### src/rtl/pe_network_interface_if.sv
// Router-side packet channel of the PE network interface: inbound packets,
// outbound packets and the credit pulses flowing in both directions.
interface pe_network_interface_if #(
    parameter int PKT_W = 36
);
    logic             in_valid;
    logic [PKT_W-1:0] in_data;
    logic             upstream_credit;
    logic             out_valid;
    logic [PKT_W-1:0] out_data;
    logic             downstream_credit;

    // Router side: sends inbound packets, consumes outbound ones.
    modport master (
        output in_valid, in_data, downstream_credit,
        input  upstream_credit, out_valid, out_data
    );

    // Network-interface side.
    modport slave (
        input  in_valid, in_data, downstream_credit,
        output upstream_credit, out_valid, out_data
    );
endinterface

### src/rtl/pe_network_interface.sv
// Network interface between one processing element and its leaf quadtree
// router: decodes inbound packets, serves output-activation reads, merges
// outbound traffic through a credit-controlled output FIFO and returns
// upstream credits through a pending-credit counter.
module pe_network_interface #(
    parameter int INFO_W    = 4,
    parameter int ADDR_W    = 16,
    parameter int DATA_W    = 16,
    parameter int PE_IDX_W  = 6,
    parameter int ACT_NO_W  = 6,
    parameter int PE_ADDR_W = 6,
    parameter int DN_DEPTH  = 4,
    parameter int UP_DEPTH  = 4,
    parameter int RQ_DEPTH  = 8,
    parameter int OUT_DEPTH = 4
) (
    input  logic                          clk,
    input  logic                          rst,
    input  logic [PE_IDX_W-1:0]           pe_idx,
    pe_network_interface_if.slave         rtr,
    output logic                          pe_status_we,
    output logic [3:0]                    pe_status_addr,
    output logic [DATA_W-1:0]             pe_status_data,
    output logic                          in_act_we,
    output logic [ACT_NO_W-1:0]           in_act_addr,
    output logic [DATA_W-1:0]             in_act_data,
    input  logic [ACT_NO_W-1:0]           out_act_no,
    output logic                          ni_read_rqst,
    output logic [ACT_NO_W-1:0]           ni_read_addr,
    input  logic [DATA_W-1:0]             out_act_read_data,
    output logic                          pe_start_calc,
    output logic                          fin_broadcast,
    output logic                          layer_done,
    input  logic                          act_send_en,
    input  logic [ADDR_W-1:0]             act_send_addr,
    input  logic [DATA_W-1:0]             act_send_data,
    output logic                          act_send_rdy,
    input  logic                          fin_comp,
    output logic                          push_act,
    output logic [PE_ADDR_W+DATA_W-1:0]   act,
    input  logic                          pop_act
);
    localparam int PKT_W     = INFO_W + ADDR_W + DATA_W;
    localparam int RQ_PTR_W  = $clog2(RQ_DEPTH);
    localparam int OUT_PTR_W = $clog2(OUT_DEPTH);
    localparam int CR_W      = $clog2(DN_DEPTH + 1);
    localparam int UPC_W     = $clog2(UP_DEPTH + 1);
    localparam int SUM_W     = $clog2(UP_DEPTH + 4);

    // Router packet info codes.
    localparam logic [INFO_W-1:0] ROUTER_INFO_CONFIG        = 'd0;
    localparam logic [INFO_W-1:0] ROUTER_INFO_CALC          = 'd1;
    localparam logic [INFO_W-1:0] ROUTER_INFO_READ          = 'd2;
    localparam logic [INFO_W-1:0] ROUTER_INFO_BROADCAST     = 'd3;
    localparam logic [INFO_W-1:0] ROUTER_INFO_FIN_BROADCAST = 'd4;
    localparam logic [INFO_W-1:0] ROUTER_INFO_FIN_COMP      = 'd5;

    // ---------------------------------------------------------------- decode
    logic [INFO_W-1:0] in_info;
    logic [ADDR_W-1:0] in_addr;
    logic [DATA_W-1:0] in_pdata;
    logic              unused_addr_bits;

    assign {in_info, in_addr, in_pdata} = rtr.in_data;
    assign unused_addr_bits = ^in_addr[ADDR_W-1:8];

    logic is_config, is_calc, is_read, is_bcast, is_fin_bc, is_fin_comp;
    logic pkt_release;

    assign is_config   = rtr.in_valid && (in_info == ROUTER_INFO_CONFIG);
    assign is_calc     = rtr.in_valid && (in_info == ROUTER_INFO_CALC);
    assign is_read     = rtr.in_valid && (in_info == ROUTER_INFO_READ);
    assign is_bcast    = rtr.in_valid && (in_info == ROUTER_INFO_BROADCAST);
    assign is_fin_bc   = rtr.in_valid && (in_info == ROUTER_INFO_FIN_BROADCAST);
    assign is_fin_comp = rtr.in_valid && (in_info == ROUTER_INFO_FIN_COMP);

    // Broadcasts held in the activation queue return their credit on pop_act.
    assign push_act    = is_bcast && (out_act_no != '0);
    assign act         = {in_addr[PE_ADDR_W-1:0], in_pdata};
    assign pkt_release = is_config || is_calc || is_fin_bc || is_fin_comp ||
                         (is_bcast && (out_act_no == '0));

    // Register configuration writes and control pulses one cycle after the packet.
    // NOTE: sequential state uses <= so every flop samples pre-edge values.
    always_ff @(posedge clk) begin
        if (rst) begin
            pe_status_we   <= 1'b0;
            pe_status_addr <= '0;
            pe_status_data <= '0;
            in_act_we      <= 1'b0;
            in_act_addr    <= '0;
            in_act_data    <= '0;
            pe_start_calc  <= 1'b0;
            fin_broadcast  <= 1'b0;
            layer_done     <= 1'b0;
        end else begin
            pe_status_we  <= is_config && !in_addr[7];
            in_act_we     <= is_config && in_addr[7];
            pe_start_calc <= is_calc;
            fin_broadcast <= is_fin_bc;
            layer_done    <= is_fin_comp;
            if (is_config && !in_addr[7]) begin
                pe_status_addr <= in_addr[3:0];
                pe_status_data <= in_pdata;
            end
            if (is_config && in_addr[7]) begin
                in_act_addr <= in_addr[ACT_NO_W:1];
                in_act_data <= in_pdata;
            end
        end
    end

    // ------------------------------------------------------ read-request FIFO
    logic [ACT_NO_W-1:0] rq_mem [RQ_DEPTH];
    logic [RQ_PTR_W:0]   rq_wr_ptr, rq_rd_ptr;
    logic                rq_empty, rq_full, rq_push;

    assign rq_empty = (rq_wr_ptr == rq_rd_ptr);
    assign rq_full  = (rq_wr_ptr[RQ_PTR_W] != rq_rd_ptr[RQ_PTR_W]) &&
                      (rq_wr_ptr[RQ_PTR_W-1:0] == rq_rd_ptr[RQ_PTR_W-1:0]);
    assign rq_push  = is_read && !rq_full;

    // Store read addresses.
    // NOTE: FIFO storage is not reset; the pointers alone define valid entries.
    always_ff @(posedge clk) begin
        if (rq_push) rq_mem[rq_wr_ptr[RQ_PTR_W-1:0]] <= in_addr[ACT_NO_W-1:0];
    end

    // ------------------------------------------------------- output arbitration
    logic [OUT_PTR_W:0] out_wr_ptr, out_rd_ptr, out_count;
    logic               out_full, out_empty;
    logic               fin_pending;
    logic               act_grant, fin_grant, rd_grant, enq;
    logic [PKT_W-1:0]   enq_pkt;
    logic [INFO_W-1:0]  act_info;

    assign out_count    = out_wr_ptr - out_rd_ptr;
    assign out_full     = (out_count == (OUT_PTR_W + 1)'(OUT_DEPTH));
    assign out_empty    = (out_count == '0);
    assign act_send_rdy = !out_full;
    assign act_info     = act_send_addr[ADDR_W-1] ? ROUTER_INFO_FIN_BROADCAST
                                                  : ROUTER_INFO_BROADCAST;
    assign ni_read_rqst = rd_grant;
    assign ni_read_addr = rq_empty ? '0 : rq_mem[rq_rd_ptr[RQ_PTR_W-1:0]];

    // Fixed priority: activation send, then finish-computation, then read response.
    // NOTE: every output gets a default first so no latch is inferred.
    always_comb begin
        act_grant = 1'b0;
        fin_grant = 1'b0;
        rd_grant  = 1'b0;
        enq_pkt   = '0;
        if (!out_full) begin
            if (act_send_en) begin
                act_grant = 1'b1;
                enq_pkt   = {act_info, act_send_addr, act_send_data};
            end else if (fin_pending) begin
                fin_grant = 1'b1;
                enq_pkt   = {ROUTER_INFO_FIN_COMP, {ADDR_W{1'b0}},
                             {(DATA_W - PE_IDX_W){1'b0}}, pe_idx};
            end else if (!rq_empty) begin
                rd_grant  = 1'b1;
                enq_pkt   = {ROUTER_INFO_READ,
                             {(ADDR_W - ACT_NO_W - PE_IDX_W){1'b0}}, ni_read_addr, pe_idx,
                             out_act_read_data};
            end
        end
    end

    assign enq = act_grant || fin_grant || rd_grant;

    // ------------------------------------------------------------ output FIFO
    logic [PKT_W-1:0] out_mem [OUT_DEPTH];
    logic [CR_W-1:0]  credit_cnt;
    logic             send;
    logic             out_valid_q;
    logic [PKT_W-1:0] out_data_q;

    assign send         = !out_empty && (credit_cnt != '0);
    assign rtr.out_valid = out_valid_q;
    assign rtr.out_data  = out_data_q;

    // Store granted outbound packets.
    always_ff @(posedge clk) begin
        if (enq) out_mem[out_wr_ptr[OUT_PTR_W-1:0]] <= enq_pkt;
    end

    // FIFO pointers, finish flag, outbound register and downstream credits.
    always_ff @(posedge clk) begin
        if (rst) begin
            rq_wr_ptr   <= '0;
            rq_rd_ptr   <= '0;
            out_wr_ptr  <= '0;
            out_rd_ptr  <= '0;
            fin_pending <= 1'b0;
            out_valid_q <= 1'b0;
            out_data_q  <= '0;
            credit_cnt  <= CR_W'(DN_DEPTH);
        end else begin
            if (rq_push)  rq_wr_ptr  <= rq_wr_ptr + 1'b1;
            if (rd_grant) rq_rd_ptr  <= rq_rd_ptr + 1'b1;
            if (enq)      out_wr_ptr <= out_wr_ptr + 1'b1;
            if (send)     out_rd_ptr <= out_rd_ptr + 1'b1;
            fin_pending <= (fin_pending && !fin_grant) || fin_comp;
            out_valid_q <= send;
            if (send) out_data_q <= out_mem[out_rd_ptr[OUT_PTR_W-1:0]];
            case ({send, rtr.downstream_credit})
                2'b10:   credit_cnt <= credit_cnt - 1'b1;
                2'b01:   credit_cnt <= credit_cnt + 1'b1;
                default: credit_cnt <= credit_cnt;
            endcase
        end
    end

    // --------------------------------------------------- upstream credit return
    logic [UPC_W-1:0] pend_cnt;
    logic [SUM_W-1:0] pend_sum, pend_next;
    logic             credit_issue, pend_ovf, upstream_credit_q;

    assign rtr.upstream_credit = upstream_credit_q;

    // Add this cycle's release events, then spend one pulse if anything is owed.
    always_comb begin
        pend_sum     = SUM_W'(pend_cnt) + SUM_W'(pkt_release) + SUM_W'(rd_grant) +
                       SUM_W'(pop_act);
        credit_issue = (pend_sum != '0);
        pend_next    = pend_sum - SUM_W'(credit_issue);
        pend_ovf     = (pend_next > SUM_W'(UP_DEPTH));
    end

    // Pending-credit counter and registered credit pulse.
    always_ff @(posedge clk) begin
        if (rst) begin
            pend_cnt          <= '0;
            upstream_credit_q <= 1'b0;
        end else begin
            pend_cnt          <= pend_ovf ? UPC_W'(UP_DEPTH) : UPC_W'(pend_next);
            upstream_credit_q <= credit_issue;
        end
    end

`ifndef SYNTHESIS
    // Report protocol violations in simulation; hardware drops or saturates.
    always_ff @(posedge clk) begin
        if (!rst && act_send_en && !act_send_rdy)
            $display("pe_network_interface error: act_send_en while act_send_rdy=0, request dropped");
        if (!rst && pend_ovf)
            $display("pe_network_interface error: pending upstream credits exceed UP_DEPTH, saturated");
    end
`endif

endmodule

### src/flat_wrapper.sv
// flat-port wrapper written by rule: the top's interface ports become plain ports
module pe_network_interface_flat 
#(
    parameter int INFO_W    = 4,
    parameter int ADDR_W    = 16,
    parameter int DATA_W    = 16,
    parameter int PE_IDX_W  = 6,
    parameter int ACT_NO_W  = 6,
    parameter int PE_ADDR_W = 6,
    parameter int DN_DEPTH  = 4,
    parameter int UP_DEPTH  = 4,
    parameter int RQ_DEPTH  = 8,
    parameter int OUT_DEPTH = 4
)
  (clk, rst, pe_idx, pe_status_we, pe_status_addr, pe_status_data, in_act_we, in_act_addr, in_act_data, out_act_no, ni_read_rqst, ni_read_addr, out_act_read_data, pe_start_calc, fin_broadcast, layer_done, act_send_en, act_send_addr, act_send_data, act_send_rdy, fin_comp, push_act, act, pop_act, rtr_in_valid, rtr_in_data, rtr_downstream_credit, rtr_upstream_credit, rtr_out_valid, rtr_out_data);
  pe_network_interface_if #(.PKT_W((INFO_W + ADDR_W + DATA_W))) rtr_i ();
  input  logic clk;
  input  logic rst;
  input  logic [PE_IDX_W-1:0] pe_idx;
  output logic pe_status_we;
  output logic [3:0] pe_status_addr;
  output logic [DATA_W-1:0] pe_status_data;
  output logic in_act_we;
  output logic [ACT_NO_W-1:0] in_act_addr;
  output logic [DATA_W-1:0] in_act_data;
  input  logic [ACT_NO_W-1:0] out_act_no;
  output logic ni_read_rqst;
  output logic [ACT_NO_W-1:0] ni_read_addr;
  input  logic [DATA_W-1:0] out_act_read_data;
  output logic pe_start_calc;
  output logic fin_broadcast;
  output logic layer_done;
  input  logic act_send_en;
  input  logic [ADDR_W-1:0] act_send_addr;
  input  logic [DATA_W-1:0] act_send_data;
  output logic act_send_rdy;
  input  logic fin_comp;
  output logic push_act;
  output logic [PE_ADDR_W+DATA_W-1:0] act;
  input  logic pop_act;
  input wire logic [$bits(rtr_i.in_valid)-1:0] rtr_in_valid;
  input wire logic [$bits(rtr_i.in_data)-1:0] rtr_in_data;
  input wire logic [$bits(rtr_i.downstream_credit)-1:0] rtr_downstream_credit;
  output wire logic [$bits(rtr_i.upstream_credit)-1:0] rtr_upstream_credit;
  output wire logic [$bits(rtr_i.out_valid)-1:0] rtr_out_valid;
  output wire logic [$bits(rtr_i.out_data)-1:0] rtr_out_data;
  assign rtr_i.in_valid = rtr_in_valid;
  assign rtr_i.in_data = rtr_in_data;
  assign rtr_i.downstream_credit = rtr_downstream_credit;
  assign rtr_upstream_credit = rtr_i.upstream_credit;
  assign rtr_out_valid = rtr_i.out_valid;
  assign rtr_out_data = rtr_i.out_data;
  pe_network_interface #(.INFO_W(INFO_W), .ADDR_W(ADDR_W), .DATA_W(DATA_W), .PE_IDX_W(PE_IDX_W), .ACT_NO_W(ACT_NO_W), .PE_ADDR_W(PE_ADDR_W), .DN_DEPTH(DN_DEPTH), .UP_DEPTH(UP_DEPTH), .RQ_DEPTH(RQ_DEPTH), .OUT_DEPTH(OUT_DEPTH)) u_core (.clk(clk), .rst(rst), .pe_idx(pe_idx), .rtr(rtr_i), .pe_status_we(pe_status_we), .pe_status_addr(pe_status_addr), .pe_status_data(pe_status_data), .in_act_we(in_act_we), .in_act_addr(in_act_addr), .in_act_data(in_act_data), .out_act_no(out_act_no), .ni_read_rqst(ni_read_rqst), .ni_read_addr(ni_read_addr), .out_act_read_data(out_act_read_data), .pe_start_calc(pe_start_calc), .fin_broadcast(fin_broadcast), .layer_done(layer_done), .act_send_en(act_send_en), .act_send_addr(act_send_addr), .act_send_data(act_send_data), .act_send_rdy(act_send_rdy), .fin_comp(fin_comp), .push_act(push_act), .act(act), .pop_act(pop_act));
endmodule
### config.mk
export PLATFORM = asap7
export DESIGN_NAME = pe_network_interface_flat
export DESIGN_NICKNAME = d
export VERILOG_FILES = /design/src/rtl/pe_network_interface_if.sv /design/src/rtl/pe_network_interface.sv /design/src/flat_wrapper.sv
export SDC_FILE = /design/constraint.sdc
export NUM_CORES = 1
export LEC_CHECK = 0
export BUFFER_PORTS_ARGS = -buffer_cell BUFx4_ASAP7_75t_R
export CELL_PAD_IN_SITES_DETAIL_PLACEMENT = 1
export CELL_PAD_IN_SITES_GLOBAL_PLACEMENT = 2
export CORE_MARGIN = 1
export CORE_UTILIZATION = 41
export CORNER = BC
export DETAILED_ROUTE_END_ITERATION = 12
export PLACE_DENSITY = 0.83
export SYNTH_ARGS = -nofsm -noshare
export SYNTH_HDL_FRONTEND = slang
export SYNTH_SLANG_ARGS = --single-unit
### constraint.sdc
# times in ps, capacitances in fF
create_clock -name clk -period 950 [get_ports clk]
set_input_delay 237.5 -clock clk [delete_from_list [all_inputs] [get_ports clk]]
set_output_delay 237.5 -clock clk [all_outputs]
set_load 1 [all_outputs]
# Word level (Yosys, flattened, before mapping)
# Memories as Yosys holds them, arrays and structs flattened. A register that Yosys moved wholly into a read port is not among the register bits.
# Index checks and enable logic that the tools add are counted.
[classes]
add_sub_neg = 11
n_lt_le_gt_ge = 1
eq_ne = 11
n_mux = 23
reduce_logical = 34
[op_table]
columns = ["operator", "n"]
rows = [
  ["2-to-1 mux 36 bit", 3],
  ["2-to-1 mux 34 bit", 1],
  ["logical AND 1 bit", 14],
  ["2-to-1 mux 1 bit", 13],
  ["2-to-1 mux 3 bit", 4],
  ["adder 3 x 1 -> 3 bit", 3],
  ["adder 3 x 1 -> 3 bit, second input constant", 3],
  ["adder 4 x 1 -> 4 bit, second input constant", 2],
  ["== test 4 x 2 -> 1 bit, second input constant", 2],
  ["== test 4 x 3 -> 1 bit, second input constant", 2],
  ["logical OR 1 bit", 7],
  ["zero test 6 bit", 1],
  ["2-to-1 mux 6 bit", 1],
  ["case mux 3 bit (2 select lines)", 1],
  ["nonzero test 3 bit", 2],
  ["nonzero test 6 bit", 1],
  ["zero test 1 bit", 5],
  ["== test 4 x 1 -> 1 bit, second input constant", 1],
  ["== test 4 bit", 1],
  ["zero test 4 bit", 1],
  ["== test 3 bit", 1],
  ["== test 3 bit, second input constant", 1],
  ["greater-than comparator 3 bit, second input constant", 1],
  ["zero test 3 bit", 1],
  ["8 further kinds", 8],
]
[totals]
reg_bits = 70
mem_bits_rw = 192
input_bits = 103
out_inout_bits = 116
memories = 2
[mem_list]
columns = ["name", "words", "word_bits", "read_ports", "rd_ports_with_merged_regs", "write_ports", "line_no", "source"]
rows = [
  ["u_core.out_mem", 4, 36, 1, 1, 1, "pe_network_interface.sv:173", "logic [PKT_W-1:0] out_mem [OUT_DEPTH];"],
  ["u_core.rq_mem", 8, 6, 1, 1, 1, "pe_network_interface.sv:114", "logic [ACT_NO_W-1:0] rq_mem [RQ_DEPTH];"],
]

# Depth between registers and ports, before layout
# Gate-level depths: netlist (run 1).
[depth]
word_depth = 13
depth_mapped = 12

# Worst setup path after synthesis (run 1)
# Ideal clock, no wire load.
[synth_timing]
kind = "in2out"
from = "input act_send_en"
to = "output ni_read_rqst"
t_arrival_ps = 317.6
setup_slack_ps = 394.9
cell_stages = 4
n_path_buf = 1
cell_sequence = "INVx1 AND2x2 AND3x2 BUFx6f"
[synth_between]
elab_chain_cells = 2
[synth_lines]
columns = ["element", "line_no", "source"]
rows = [
  ["from (decl)", "flat_wrapper.sv:33", "input logic act_send_en;"],
  ["2-to-1 mux 1 bit", "pe_network_interface.sv:154", "if (act_send_en) begin"],
  ["2-to-1 mux 1 bit", "pe_network_interface.sv:153", "if (!out_full) begin"],
  ["to (decl)", "flat_wrapper.sv:27", "output logic ni_read_rqst;"],
]
# No other way between the ends.

# Final worst setup path (run 1)
# Same ends and word-level chain as after synthesis.

==> results of run 1 <==
worst max-delay path: stages:
cell and delay (ps):
BUFx4 26, INVx1 25, AND2x2 23, AND3x2 51, BUFx4 34
registers in the layout, summed over array words and instances (netlist names), 3 cells and up, named ones only:
signal / flops
u_core.out_mem: 140
u_core.rq_mem: 48
u_core.rtr.out_data: 35
u_core.in_act_data: 16
u_core.pe_status_data: 16
u_core.in_act_addr: 6
u_core.pe_status_addr: 4
u_core.rq_rd_ptr: 4
u_core.rq_wr_ptr: 4
u_core.credit_cnt: 3
u_core.out_rd_ptr: 3
u_core.out_wr_ptr: 3
u_core.pend_cnt: 3
per-layer routing:
metal / vias to the layer above / part of all wire [%] / GRT usage (%)
M1: 5205 / - / -
M4: 116 / 7.3 / 2.80
M3: 530 / 47 / 18.3
M6: 0 / 0 / 0
M5: 0 / 2.5 / 1.60
M7: - / 0 / 0
M2: 7511 / 43 / 22.1
cells in the mapped netlist, drive strengths merged:
master,count
DFFHQN,296
NAND2,213
INV,176
OA211,141
BUF,137
OA21,126
AO21,88
AND2,67
NOR2,59
OR3,56
AOI211,35
AND3,30
AO32,22
XNOR2,15
OR4,8
XOR2,8
AND4,6
AO222,5
AOI21,4
OR2,4
AND5,3
OAI21,3
AO22,2
FA,2
NAND3,2
AO33,1
TIELO,1
power breakdown:
group	total (W)	internal, W	switching [W]
Sequential	0.000832	0.000729	0.000103
Combinational	0.000713	0.000408	0.000304
Clock	0.000373	0.000206	0.000167
through the flow:
stage	cells	utilization (%)	instance area [sq um]	power [W]	setup WS, ps
2_1_floorplan	1510	-	198	0.00145	395
3_3_place_gp	1749	45.0	213	0.00155	303
3_5_place_dp	1749	45.0	213	0.00156	302
4_1_cts	1778	46.5	220	0.00193	302
5_1_grt	1778	46.5	220	0.00198	294
6_report	1778	46.5	220	0.00192	298
cell families after synthesis:
kind of cell    synth area share (%)
simple gates                    20.3
compound gates                  24.2
buf+inv                         9.72
other cells                   0.0221
xor+xnor                        1.87
fa+ha+maj                      0.207
flops                           43.7
final cells by class:
type                    instances  area (sq um)
inverters                     176          7.71
tie cells                       1        0.0437
clock inverters                 2         0.146
fillers                      2902           253
repair buffers                216          21.9
clock buffers                  27          6.95
multi-input cells             900          92.0
flip-flops and latches        296          86.3
well taps                     160          4.67
final timing paths:
kind	from	to	slack, ps	depth (start not counted)
max	act_send_en	ni_read_rqst	298	5
min reg2reg	u_core.out_mem[2][33]	u_core.out_mem[2][33]	36	1
min	u_core.out_mem[2][33]	u_core.out_mem[2][33]	36	1
max reg2reg	u_core.out_rd_ptr[1]	u_core.credit_cnt[1]	499	6
cell usage in the layout (no fill, tap or decap), types with 8 or more instances in the layout:
| master | n |
|---|---|
| DFFHQNx1 | 294 |
| NAND2x1 | 209 |
| BUFx4 | 209 |
| INVx1 | 175 |
| OA211x2 | 141 |
| OA21x2 | 126 |
| AO21x1 | 88 |
| AND2x2 | 66 |
| NOR2x1 | 59 |
| OR3x1 | 56 |
| AOI211x1 | 35 |
| AND3x1 | 29 |
| AO32x1 | 22 |
| XNOR2x2 | 15 |
| BUFx16f | 14 |
| OR4x1 | 8 |
==> metrics.txt, run 1 <==
post-cts gate resize count 0; status finished, final reports clean; Final TNS setup 0 ps; IO Port Bufs 209; root buf cell BUFx8; minimum clock period 652 ps; RD Place Congestion 0.551; Worst-Margin Slew 255 ps; DRT M2 WL 1.95 mm; cell count after synthesis 1510; largest net degree at the start of global routing 79; Achievable Freq 1530 MHz; Seq/Total Area, Yosys 43.7%; DRC 0; vias in the first global route 12.6k; Pre-antenna DRT Iters 4; die height 23.9 um; Peak VDD IR 4.04 mV; Seq cells post-synth 296; fraction of layout cells with a size suffix above 1 38.3%; Area contributors post-synth DFFHQNx1, NAND2x1, OA211x2; ant diodes 0; Area Overhead vs Synth 11.3%; Post-Syn Area 198 sq um; WHS 35.5 ps; core area 472 sq um; via count 13.4k; standard-cell rows 80; critical path data required time 713 ps; Total Routing Usage GR 9.18%; clock buffer depth 3; routed wl M4 330 um; Startpoint Class input port; Yosys cell types 35; total CTS buffers 17; slew margin rel. 20.4%; Total Wirelength 4.52 mm; area leader, netlist DFFHQNx1; Leak 140 nW; final net count 1713; MaxCap Viol Count 0; gr ovfl total 0; critical path type in2out; Tcrit/Tclk final 68.6%; M3 WL post-DR 2.12 mm; die area 574 sq um; Hold Buf Count CTS 0; clock sink total 296; post-DP HPWL 2.98 mm; Worst Skew 6.89 ps; worst hold path class reg2reg; Arrival @ worst endpoint 414 ps; CP Max Fanout 31; first-pass GRT wire length 6.92 mm; H-tree depth 1; Syn Nets 1615; starting density of the core 41.8%; RSZ-0062 raised after global routing false; Mean Syn Cell Area 0.131 sq um; clock-pin slew on the worst setup and hold paths 15 ps; Hold Vio Cnt, Final 0; share of the synthesized area in the top cell type 43.7%; crit end category primary output; DIE WIDTH 23.9 um; count of warnings emitted by yosys 1; Vias per Instance 7.52; IO Pins 219; Routed Antenna Nets 0; pwr dens 8720 mW/mm^2; Final Setup Violations 0; insertion delay to the later sink of the worst-skew pair 66 ps; Final Max Tran Viols 0; postcts setup bufs 0; CTS tree built; routed len/inst 2.54 um; First DRT Iteration DRCs 283
(Power assumes the default switching activity.)
==> run 2: changes to the inputs <==
--- a/config.mk
+++ b/config.mk
@@ -9,10 +9,10 @@
 export CELL_PAD_IN_SITES_DETAIL_PLACEMENT = 1
 export CELL_PAD_IN_SITES_GLOBAL_PLACEMENT = 2
 export CORE_MARGIN = 1
-export CORE_UTILIZATION = 41
+export CORE_UTILIZATION = 34
 export CORNER = BC
 export DETAILED_ROUTE_END_ITERATION = 12
-export PLACE_DENSITY = 0.83
+export PLACE_DENSITY = 0.74
 export SYNTH_ARGS = -nofsm -noshare
 export SYNTH_HDL_FRONTEND = slang
 export SYNTH_SLANG_ARGS = --single-unit
==> constraint.sdc (replaced) <==
# times in ps, capacitances in fF
create_clock -name clk -period 580 [get_ports clk]
set_input_delay 145 -clock clk [delete_from_list [all_inputs] [get_ports clk]]
set_output_delay 145 -clock clk [all_outputs]
set_load 1 [all_outputs]
==> metrics.txt, run 2 (same netlist as run 1, synthesis figures left out) <==
status finished, final reports clean; CP Max Fanout 37; post-DP HPWL 3.02 mm; clock-pin slew on the worst setup and hold paths 14 ps; Total Routing Usage GR 8.12%; minimum clock period 503 ps; Achievable Freq 1990 MHz; M3 WL post-DR 2.13 mm; Arrival @ worst endpoint 358 ps; first-pass GRT wire length 7.03 mm; ant diodes 0; die area 681 sq um; Hold Buf Count CTS 0; postcts setup bufs 0; power share of the sequential group 42.5%; routed len/inst 2.60 um; CTS tree built; DRC 0; CP cell instances XNOR2x2 > NAND3x2 > AND3x2 > BUFx3 > BUFx4; Multi-input gate area 92.0 sq um; Crit-path slowest cell DFFHQNx2; starting density of the core 34.6%; RSZ-0062 raised after global routing false; critical path type reg2out; HP Start u_core.out_mem[2][33]; Largest register FFs 140; worst hold path class reg2reg; Startpoint Class flop; final net count 1718; DIE WIDTH 26.1 um; pwr dens 14300 mW/mm^2; Peak VDD IR 4.58 mV; Layout fillers 3231; placed cell count 1769; fraction of layout cells with a size suffix above 1 38.5%; Pre-antenna DRT Iters 4; Final Setup Violations 0; insertion delay to the later sink of the worst-skew pair 67 ps; standard-cell rows 88; Routed Antenna Nets 0; Total Wirelength 4.68 mm; slew margin rel. 20.6%; Final Max Tran Viols 0; First DRT Iteration DRCs 293; commonest non-fill, non-tap cell in the layout DFFHQNx1; CP max stage delay 83 ps; sw frac 30.2%; FF-to-FF path depth 8; crit end category primary output; largest net degree at the start of global routing 110; DRT M2 WL 2.04 mm; MaxCap Viol Count 0; clock share of power 19.9%; Reg area 86.3 sq um; reg2reg end u_core.pend_cnt[1]; Leak 140 nW; die height 26.1 um; IO Pins 219; clock sink total 296; gr ovfl total 0; commonest cells after routing, fill and taps aside DFFHQNx1, NAND2x1, BUFx4; CP bufs+invs 2; total CTS buffers 18; post-cts gate resize count 0; Final TNS setup 0 ps; final non-filler cell total 1799; reg-to-reg slack, setup 161 ps; cell count of the worst hold path 1; Vias per Instance 7.47; Worst-Margin Slew 254 ps; RD Place Congestion 0.541; Combinational Power Share 37.5%; IO Port Bufs 209; cell-internal power 0.00221 W; reg2reg start u_core.out_rd_ptr[0]; H-tree depth 1; delay-heaviest family, CP simple AND/OR/NAND/NOR gates; vias in the first global route 12.7k; critical path data required time 435 ps; core area 571 sq um; WHS Endpoint u_core.out_mem[2][33]; clock buffer depth 3; routed wl M4 392 um; Area Overhead vs Synth 11.9%; switching power of the nets 0.000955 W; root buf cell BUFx8; Hold Vio Cnt, Final 0; Tcrit/Tclk final 86.7%; Worst Skew 6.04 ps; via count 13.4k
==> run 2: worst max path at each step <==
stage                                    start                  to  cells past startpoint
after detailed placement           act_send_en        ni_read_rqst                      6
final                     u_core.out_rd_ptr[0]        ni_read_rqst                      5
after global placement             act_send_en        ni_read_rqst                      6
after floorplan                    act_send_en  u_core.pend_cnt[1]                      9
after CTS                 u_core.out_rd_ptr[0]        ni_read_rqst                      5
after global routing      u_core.out_rd_ptr[0]        ni_read_rqst                      5
==> run 2: layout make-up <==
cell class | count | share of cell area, %
clock buffers | 26 | 3.18
multi-input cells | 900 | 41.6
tie cells | 1 | 0.0198
flip-flops and latches | 296 | 39.0
clock inverters | 4 | 0.244
repair buffers | 220 | 10.1
inverters | 176 | 3.49
well taps | 176 | 2.32
==> run 2: power by group through the flow <==
| stage | clock network, W | logic, W | registers [W] |
|---|---|---|---|
| 6_report | 0.000630 | 0.00119 | 0.00134 |
| 5_1_grt | 0.000660 | 0.00125 | 0.00136 |
| 4_1_cts | 0.000641 | 0.00119 | 0.00135 |
| 3_5_place_dp | 0 | 0.00119 | 0.00137 |
| 3_3_place_gp | 0 | 0.00118 | 0.00137 |
| 2_1_floorplan | 0 | 0.00103 | 0.00135 |
==> run 2: per-layer routing <==
metal	up-vias	share of wire, %	GRT usage, %
M2	7479	44	19.5
M5	0	2.6	1.47
M3	610	45	16.0
M7	-	0	0
M1	5215	-	-
M6	0	0	0
M4	126	8.4	2.54
==> run 2: per-stage QoR <==
stage / utilization (%) / setup slack [ps] / total power, W / instance area, sq um / hold WS (ps)
global route: 38.7 / 60.1 / 0.00327 / 221 / 37.1
floorplan: - / 166 / 0.00238 / 198 / 34.1
global placement: 37.4 / 114 / 0.00255 / 214 / 34.9
CTS: 38.7 / 73.0 / 0.00318 / 221 / 35.5
detailed placement: 37.4 / 112 / 0.00256 / 214 / 35.3
finish: 38.7 / 76.9 / 0.00316 / 221 / 35.7
==> run 3: changes to the inputs <==
--- a/config.mk
+++ b/config.mk
@@ -6,13 +6,12 @@
 export NUM_CORES = 1
 export LEC_CHECK = 0
 export BUFFER_PORTS_ARGS = -buffer_cell BUFx4_ASAP7_75t_R
-export CELL_PAD_IN_SITES_DETAIL_PLACEMENT = 1
-export CELL_PAD_IN_SITES_GLOBAL_PLACEMENT = 2
 export CORE_MARGIN = 1
-export CORE_UTILIZATION = 34
+export CORE_UTILIZATION = 52
 export CORNER = BC
 export DETAILED_ROUTE_END_ITERATION = 12
 export PLACE_DENSITY = 0.74
+export SLEW_MARGIN = 20
 export SYNTH_ARGS = -nofsm -noshare
 export SYNTH_HDL_FRONTEND = slang
 export SYNTH_SLANG_ARGS = --single-unit
==> metrics.txt, run 3 (same netlist as run 1, synthesis figures left out) <==
Startpoint Class flop; Peak VDD IR 4.08 mV; Largest register FFs 140; final net count 1735; starting density of the core 53.0%; Final Max Tran Viols 0; core area 373 sq um; fraction of layout cells with a size suffix above 1 39.8%; insertion delay to the later sink of the worst-skew pair 71 ps; Achievable Freq 2040 MHz; H-tree depth 2; DRC 0; M3 WL post-DR 1.83 mm; Hold Vio Cnt, Final 0; gr ovfl total 0; routed len/inst 2.23 um; total CTS buffers 36; DRT M2 WL 1.59 mm; post-cts gate resize count 0; Hold Buf Count CTS 0; routed wl M4 483 um; Final TNS setup 0 ps; pwr dens 14300 mW/mm^2; First DRT Iteration DRCs 275; Final Setup Violations 0; Worst Skew 4.86 ps; standard-cell rows 71; ant diodes 0; commonest non-fill, non-tap cell in the layout DFFHQNx1; slew margin rel. 19.0%; status finished, final reports clean; FF-to-FF path depth 8; via count 13.6k; Vias per Instance 7.54; DIE WIDTH 21.5 um; Leak 141 nW; clock-pin slew on the worst setup and hold paths 13 ps; vias in the first global route 12.3k; critical path data required time 435 ps; Routed Antenna Nets 0; IO Pins 219; clock sink total 296; CTS tree built; Area Overhead vs Synth 12.1%; postcts setup bufs 0; Multi-input gate area 92.0 sq um; Pre-antenna DRT Iters 4; first-pass GRT wire length 6.23 mm; crit end category primary output; largest net degree at the start of global routing 110; CP Max Fanout 37; MaxCap Viol Count 0; Total Wirelength 4.02 mm; die area 462 sq um; WHS 35.8 ps; Arrival @ worst endpoint 346 ps; Tcrit/Tclk final 84.7%; critical path type reg2out; minimum clock period 491 ps; clock buffer depth 3; RSZ-0062 raised after global routing false; post-DP HPWL 2.56 mm; Layout fillers 1933; Reg area 86.3 sq um; Total Routing Usage GR 10.3%; worst hold path class reg2reg; IO Port Bufs 209; root buf cell BUFx4; die height 21.5 um; commonest cells after routing, fill and taps aside DFFHQNx1, BUFx4, NAND2x1; RD Place Congestion 0.568; Worst-Margin Slew 259 ps; cell count of the worst hold path 1
[run 3: cell types whose count changed in the layout (fill, tap and decap cells not counted), sizes merged]
| cell | delta |
|---|---|
| BUF | +36 |
| CKINVDC | -1 |
| INV | -1 |
[run 3: layer usage]
metal / vias up / share of wire, % / global-route usage, %
M3: 781 / 46 / 19.7
M2: 7387 / 40 / 25.0
M5: 0 / 2.7 / 2.10
M4: 130 / 12 / 3.46
M6: 0 / 0 / 0
M7: - / 0 / 0
M1: 5265 / - / -
[run 3: path summary, 6_finish.rpt]
path / startpoint / end / slack [ps]
max: u_core.out_rd_ptr[0] / ni_read_rqst / 89
min: u_core.out_mem[2][33] / u_core.out_mem[2][33] / 36
max reg2reg: u_core.out_rd_ptr[0] / u_core.pend_cnt[1] / 130
min reg2reg: u_core.out_mem[2][33] / u_core.out_mem[2][33] / 36
[run 3: critical path, stage by stage, from the launching register on]
cell	delay (ps)
DFFHQNx2	81
XNOR2x2	40
NAND3x2	49
AND3x2	65
BUFx4	33
[run 3: metrics by stage]
step | instances | setup slack, ps | power (W) | util, % | area, sq um
after global placement | 1732 | 95.7 | 0.00253 | 57.0 | 212
final | 1799 | 88.9 | 0.00316 | 59.4 | 221
after floorplan | 1510 | 166 | 0.00238 | - | 198
after CTS | 1797 | 86.0 | 0.00317 | 59.3 | 221
after global routing | 1799 | 74.3 | 0.00326 | 59.4 | 221
after detailed placement | 1732 | 86.3 | 0.00254 | 57.0 | 212
[run 3: final cells by class]
cell class | instances | area share [%]
Inverter | 176 | 3.48
Clock inverter | 2 | 0.0658
Multi-Input combinational cell | 900 | 41.5
Timing Repair Buffer | 219 | 10.2
Tie cell | 1 | 0.0197
Tap cell | 142 | 1.87
Sequential cell | 296 | 39.0
Clock buffer | 63 | 3.90
[run 3: power breakdown]
| group | switching [W] | total, W | internal, W |
|---|---|---|---|
| Clock | 0.000277 | 0.000634 | 0.000357 |
| Combinational | 0.000508 | 0.00118 | 0.000673 |
| Sequential | 0.000149 | 0.00135 | 0.00120 |
| Total | 0.000935 | 0.00316 | 0.00223 |
